--- config.mk ---
export PLATFORM = asap7
export DESIGN_NAME = probe_event_recorder
export DESIGN_NICKNAME = d
export VERILOG_FILES = /design/src/rtl/probe_event_recorder_pkg.sv /design/src/rtl/sync_fifo_fwft.sv /design/src/rtl/probe_event_recorder.sv
export SDC_FILE = /design/constraint.sdc
export NUM_CORES = 1
export LEC_CHECK = 0
export ABC_AREA = 1
export ABC_CLOCK_PERIOD_IN_PS = 830
export BUFFER_PORTS_ARGS = -buffer_cell BUFx4_ASAP7_75t_R
export CAP_MARGIN = 5
export CORE_UTILIZATION = 45
export CORNER = BC
export CTS_BUF_LIST = BUFx16f_ASAP7_75t_R
export DETAILED_ROUTE_END_ITERATION = 10
export PLACE_DENSITY = 0.65
export SYNTH_ARGS = -nofsm -noshare
export SYNTH_HDL_FRONTEND = slang
export SYNTH_HIERARCHICAL = 1
export SYNTH_MINIMUM_KEEP_SIZE = 0
export SYNTH_SLANG_ARGS = --single-unit
--- constraint.sdc ---
# times in ps, capacitances in fF
create_clock -name clock -period 830 [get_ports clock]
set_input_delay 83 -clock clock [delete_from_list [all_inputs] [get_ports clock]]
set_output_delay 83 -clock clock [all_outputs]
set_load 1 [all_outputs]
--- src/rtl/probe_event_recorder_pkg.sv ---
// Shared definitions for the probe event recorder: run-state encoding,
// drop-counter width and the event record width.
package probe_event_recorder_pkg;

  typedef enum logic [1:0] {
    ST_IDLE = 2'd0,
    ST_RUN  = 2'd1,
    ST_DONE = 2'd2
  } state_e;

  localparam int DROP_CNT_W   = 8;
  localparam int DEF_WIDTH    = 16;
  localparam int DEF_TS_WIDTH = 20;
  localparam int EV_W         = DEF_TS_WIDTH + DEF_WIDTH;

  // Event record width for a given timestamp and probe width.
  function automatic int ev_width(input int ts_w, input int w);
    return ts_w + w;
  endfunction

endpackage

--- src/rtl/sync_fifo_fwft.sv ---
// Generic synchronous first-word-fall-through FIFO. Pointers carry an
// extra wrap bit so full and empty are distinguished without a counter.
// When empty, the output holds the last word popped (zero after reset).
module sync_fifo_fwft #(
  parameter int W     = 36,
  parameter int DEPTH = 16
) (
  input  logic         clk_i,
  input  logic         rst_i,
  input  logic         push_i,
  input  logic [W-1:0] din_i,
  input  logic         pop_i,
  output logic [W-1:0] dout_o,
  output logic         full_o,
  output logic         empty_o
);

  localparam int AW = $clog2(DEPTH);

  logic [W-1:0] mem_q [DEPTH];
  logic [AW:0]  wr_q;
  logic [AW:0]  rd_q;
  logic [W-1:0] hold_q;
  logic         do_pop;
  logic         do_push;

  assign empty_o = (wr_q == rd_q);
  assign full_o  = (wr_q[AW] != rd_q[AW]) && (wr_q[AW-1:0] == rd_q[AW-1:0]);
  assign do_pop  = pop_i & ~empty_o;
  // A push while full is accepted only if the head leaves on the same edge.
  assign do_push = push_i & (~full_o | do_pop);
  assign dout_o  = empty_o ? hold_q : mem_q[rd_q[AW-1:0]];

  // Storage array: data only, never reset.
  always_ff @(posedge clk_i) begin
    if (do_push) mem_q[wr_q[AW-1:0]] <= din_i;
  end

  // Read/write pointers.
  always_ff @(posedge clk_i) begin
    if (rst_i) begin
      wr_q <= '0;
      rd_q <= '0;
    end else begin
      if (do_push) wr_q <= wr_q + 1'b1;
      if (do_pop)  rd_q <= rd_q + 1'b1;
    end
  end

  // Keeps the last popped word visible while the FIFO is empty.
  always_ff @(posedge clk_i) begin
    if (rst_i)       hold_q <= '0;
    else if (do_pop) hold_q <= mem_q[rd_q[AW-1:0]];
  end

endmodule

--- src/rtl/probe_event_recorder.sv ---
// Run controller and change recorder for a probe bus. During a bounded
// RUN window every masked change is stored as {timestamp, probe} in a
// FWFT FIFO that drains over a valid/ready port in any state.
module probe_event_recorder
  import probe_event_recorder_pkg::*;
#(
  parameter int WIDTH      = 16,
  parameter int DEPTH      = 16,
  parameter int TS_WIDTH   = 20,
  parameter int MAX_CYCLES = 500
) (
  input  logic                  clock,
  input  logic                  reset,
  input  logic                  start,
  input  logic [WIDTH-1:0]      probe,
  input  logic [WIDTH-1:0]      mask,
  output logic                  ev_valid,
  input  logic                  ev_ready,
  output logic [TS_WIDTH-1:0]   ev_ts,
  output logic [WIDTH-1:0]      ev_data,
  output logic                  running,
  output logic                  done,
  output logic                  overflow,
  output logic [DROP_CNT_W-1:0] drop_cnt
);

  localparam int                EW       = ev_width(TS_WIDTH, WIDTH);
  localparam logic [TS_WIDTH-1:0] LAST_CNT = TS_WIDTH'(MAX_CYCLES - 1);

  state_e                state_q, state_d;
  logic [TS_WIDTH-1:0]   cnt_q, cnt_d;
  logic [WIDTH-1:0]      prev_q, prev_d;
  logic [DROP_CNT_W-1:0] drop_q, drop_d;
  logic                  ovf_q, ovf_d;
  logic                  event_w, last_w, pop_w, drop_w;
  logic                  fifo_full, fifo_empty;
  logic [EW-1:0]         head_w;

  function automatic logic [DROP_CNT_W-1:0] sat_inc(input logic [DROP_CNT_W-1:0] v);
    return (&v) ? v : v + 1'b1;
  endfunction

  assign event_w = (state_q == ST_RUN) && (|((probe ^ prev_q) & mask));
  assign last_w  = (MAX_CYCLES != 0) && (cnt_q == LAST_CNT);
  assign pop_w   = ev_valid & ev_ready;
  assign drop_w  = event_w & fifo_full & ~pop_w;

  // Run-state, cycle counter and previous-sample registers.
  always_ff @(posedge clock) begin
    if (reset) begin
      state_q <= ST_IDLE;
      cnt_q   <= '0;
      prev_q  <= '0;
    end else begin
      state_q <= state_d;
      cnt_q   <= cnt_d;
      prev_q  <= prev_d;
    end
  end

  // Next-state: IDLE arms on start, RUN samples and counts, DONE is terminal.
  always_comb begin
    state_d = state_q;
    cnt_d   = cnt_q;
    prev_d  = prev_q;
    unique case (state_q)
      ST_IDLE: begin
        if (start) begin
          state_d = ST_RUN;
          cnt_d   = '0;
          prev_d  = probe;
        end
      end
      ST_RUN: begin
        prev_d = probe;
        cnt_d  = cnt_q + 1'b1;
        if (last_w) state_d = ST_DONE;
      end
      default: ;
    endcase
  end

  // Drop accounting: sticky overflow and a saturating drop count.
  always_comb begin
    drop_d = drop_q;
    ovf_d  = ovf_q;
    if (drop_w) begin
      drop_d = sat_inc(drop_q);
      ovf_d  = 1'b1;
    end
  end

  // Drop accounting registers.
  always_ff @(posedge clock) begin
    if (reset) begin
      drop_q <= '0;
      ovf_q  <= 1'b0;
    end else begin
      drop_q <= drop_d;
      ovf_q  <= ovf_d;
    end
  end

  sync_fifo_fwft #(
    .W     (EW),
    .DEPTH (DEPTH)
  ) u_fifo (
    .clk_i   (clock),
    .rst_i   (reset),
    .push_i  (event_w),
    .din_i   ({cnt_q, probe}),
    .pop_i   (pop_w),
    .dout_o  (head_w),
    .full_o  (fifo_full),
    .empty_o (fifo_empty)
  );

  assign ev_valid = ~fifo_empty;
  assign ev_ts    = head_w[EW-1:WIDTH];
  assign ev_data  = head_w[WIDTH-1:0];
  assign running  = (state_q == ST_RUN);
  assign done     = (state_q == ST_DONE);
  assign overflow = ovf_q;
  assign drop_cnt = drop_q;

endmodule

==> impl_metrics.csv <==
group,metric,value,unit
floorplanning,core,1380,µm²
cts,cts_tree,"done",
timing,max_freq,1.66,GHz
detailed_routing,drt_wl_total,15200,µm
cts,clk_latency,68,ps
layout,utilization,45.8,%
timing,setup_viol_count_final,0,
detailed_routing,wl_per_cell,2.97,µm
timing,tightest_slew,301,ps
pwr,p_leak,0.405,µW
floorplanning,rows,137,
grt,gr-total-overflow,0,
synth,synth_top_area_share,31.4,%
place,portBuffers,83,
cts,cts_resized,0,
critical_path,cpPeakStageDelay,82,ps
synth,syn_area_per_cell,0.124,µm²
cts,clk_path_buf_depth,3,
floorplanning,die_x,39.3,µm
critical_path,cp.arrival,521,ps
synth,ys_ff_latch,673,
cts,cts_made_buffers,39,
synth,syn_inst,5037,
detailed_routing,antenna_left,0,
synth,synthTopCellsByArea,"DFFHQNx1 (31%), OAI21x1 (16%), NAND3x1 (15%)",
timing,fin_crit_sh,72.7,%
detailed_routing,vias,41652,
floorplanning,fp.dieH,39.3,µm
place,dpl.hpwl,8240,µm
layout,final_cell_mix,"OAI21x1 (868), DFFHQNx1 (669), INVx1 (664)",
timing,finalCriticalPeriod,604,ps
grt,grt_pass1_wl,22200,µm
min_path,hold_path_class,"flop to flop",
detailed_routing,routed_via_density,8.13,
pwr,finalPower,2940,µW
layout,multiInputGateArea,360,µm²
detailed_routing,drt_iter0_markers,699,
layout,drive_above_1_share,13.9,%
layout,diodes,0,
run_status,run_status,"finished clean",
timing,setup_tns,0,ps
timing,rsz0062_at_grt,"false",
place,gp_congestion,0.550,
synth,syn_nets,5073,
layout,area_delta_synth_final,0.849,%
synth,syn_area,625,µm²
cts,htreeDepth,2,
synth,ys_types,36,
critical_path,cp_slowest_cell,"INVx3",
grt,grt_pass1_vias,36914,
pwr,power_density,4670,nW/µm²
cts,postCtsSetupBuffers,0,
critical_path,critPathTopFamily,"buffers and inverters",
timing,hold_viol_final,0,
critical_path,path_buf_inv,3,
run,cap_violations,0,
synth,yosysWarnings,33,
timing,max_slew_margin,6.09,%
cts,ctsHoldBuffers,0,
critical_path,critPathCaptureType,"output port",
floorplanning,io_pins,84,
critical_path,worstSetupStartpointType,"flop",
critical_path,crit_chain,"INVx3 > BUFx6f > OAI21x1 > OAI21x1 > NOR2x1 > NOR2x1 > AOI21x1 > BUFx4",
layout,fill_cells,6996,
layout,layout_commonest_cell,"OAI21x1",
place,place_ws,350,ps
timing,setup_ws,226,ps
timing,slew_violations,0,
timing,fin_skew,8.29,ps
critical_path,critical_path.max_fanout,37,
critical_path,cp_data_required_time,747,ps
synth,synth_top_flop_cell,"DFFHQNx1",
floorplanning,die-area,1540,µm²
pwr,peakVddDrop,2010,µV
floorplanning,start_util,45.4,%
cts,cts.clk_slew.worst_paths,15,ps
cts,cts_sinks,673,
synth,synth_top_cell_by_area,"DFFHQNx1",
cts,cts_root_buf,"BUFx16f",
detailed_routing,drc,0,
layout,final_nets,4791,
layout,register_area,196,µm²
synth,seq_area_frac_synth,31.4,%
critical_path,worstSetupPathType,"flop to output port",
synth,async_flop_share,0,%
grt,grt_max_degree,168,
detailed_routing,dr.pass1.iters,4,
grt,track_usage,11.7,%
## worst register-to-register path, stage delays in order (launching register included)
cell	delay (ps)
DFFHQNx1	59
XNOR2x1	26
NAND2x1	14
NOR2x1	22
NAND2x2	53
INVx1	46
NOR2x1	21
INVx1	17
AOI21x1	39
BUFx24	48
BUFx24	51
NAND3x1	141
NAND2x1	9
## where the power goes
group,switching (µW),internal [µW],total [µW]
combinational,412,243,656
sequential,34.2,1310,1350
clock,490,449,940
total,936,2010,2940
## metal layers
| metal | routed length, µm | share of wire (%) | track usage [%] | vias to the layer above |
|---|---|---|---|---|
| M3 | 7490 | 49 | 24.1 | 2119 |
| M5 | 165 | 1.1 | 1.21 | 4 |
| M1 | - | - | - | 15500 |
| M2 | 6170 | 40 | 29.1 | 23906 |
| M6 | 3 | 0.020 | 0 | 2 |
| M4 | 1410 | 9.3 | 2.24 | 121 |
| M7 | 3 | 0.020 | 0.0216 | - |
## through the flow
step / instances / instance area, µm² / hold slack, ps
detailed placement: 5054 / 613 / 38.0
CTS: 5123 / 629 / 38.3
floorplan: 5037 / 625 / 35.4
global placement: 5052 / 613 / 36.6
global route: 5126 / 630 / 40.0
finish: 5126 / 630 / 38.3
## state kept, by name, summed over array words and instances, names as in the netlist, named ones only
signal and count:
u_fifo/rd_q 5, u_fifo/mem_q 576, state_q 2, overflow 1, drop_cnt 8, u_fifo/hold_q 36
cnt_q 20, u_fifo/wr_q 5, prev_q 16
## logic make-up (layout without fill, tap and decap cells)
family / Yosys count / after routing / share of synthesized area (%)
buffers and inverters: 1172 / 918 / 11.0
and+or+nand+nor: 1736 / 1736 / 31.5
DFF: 673 / 673 / 31.4
xor gates and xnor gates: 14 / 14 / 0.362
AOI/OAI and AO/OA: 1442 / 1442 / 25.8
## Yosys cell counts, types with 3 or more instances
| cell | count |
|---|---|
| AND2x4 | 12 |
| BUFx4 | 11 |
| INVx2 | 15 |
| AO21x1 | 214 |
| OAI22x1 | 3 |
| OA21x2 | 172 |
| OA211x2 | 8 |
| XNOR2x2 | 5 |
| OAI21x1 | 868 |
| INVx1 | 684 |
| BUFx4f | 5 |
| BUFx6f | 20 |
| BUFx2 | 360 |
| NAND2x1 | 609 |
| AND3x1 | 17 |
| NAND3x1 | 584 |
| BUFx3 | 65 |
| XOR2x2 | 8 |
| INVx3 | 8 |
| NOR2x1 | 308 |
| AND2x2 | 182 |
| AOI21x1 | 150 |
| AOI211x1 | 26 |
| AND3x4 | 5 |
| DFFHQNx1 | 673 |
| NOR2x2 | 10 |
## final timing paths
check	startpoint	to	slack [ps]	cells after the start
max	flop	ev_data[8]	226	8
min reg2reg	drop_cnt[7]	drop_cnt[7]	38	1
max reg2reg	u_fifo/rd_q[0]	u_fifo/mem_q[12][1]	283	12
min	drop_cnt[7]	drop_cnt[7]	38	1
## final cells by class
cell class / count / area share, %
timing repair buffer: 141 / 2.58
tap: 343 / 1.59
inverter: 708 / 5.05
multi-input combinational: 3192 / 57.1
clock buffer: 39 / 1.99
clock inverter: 30 / 0.486
sequential: 673 / 31.2
(Power assumes the default switching activity.)
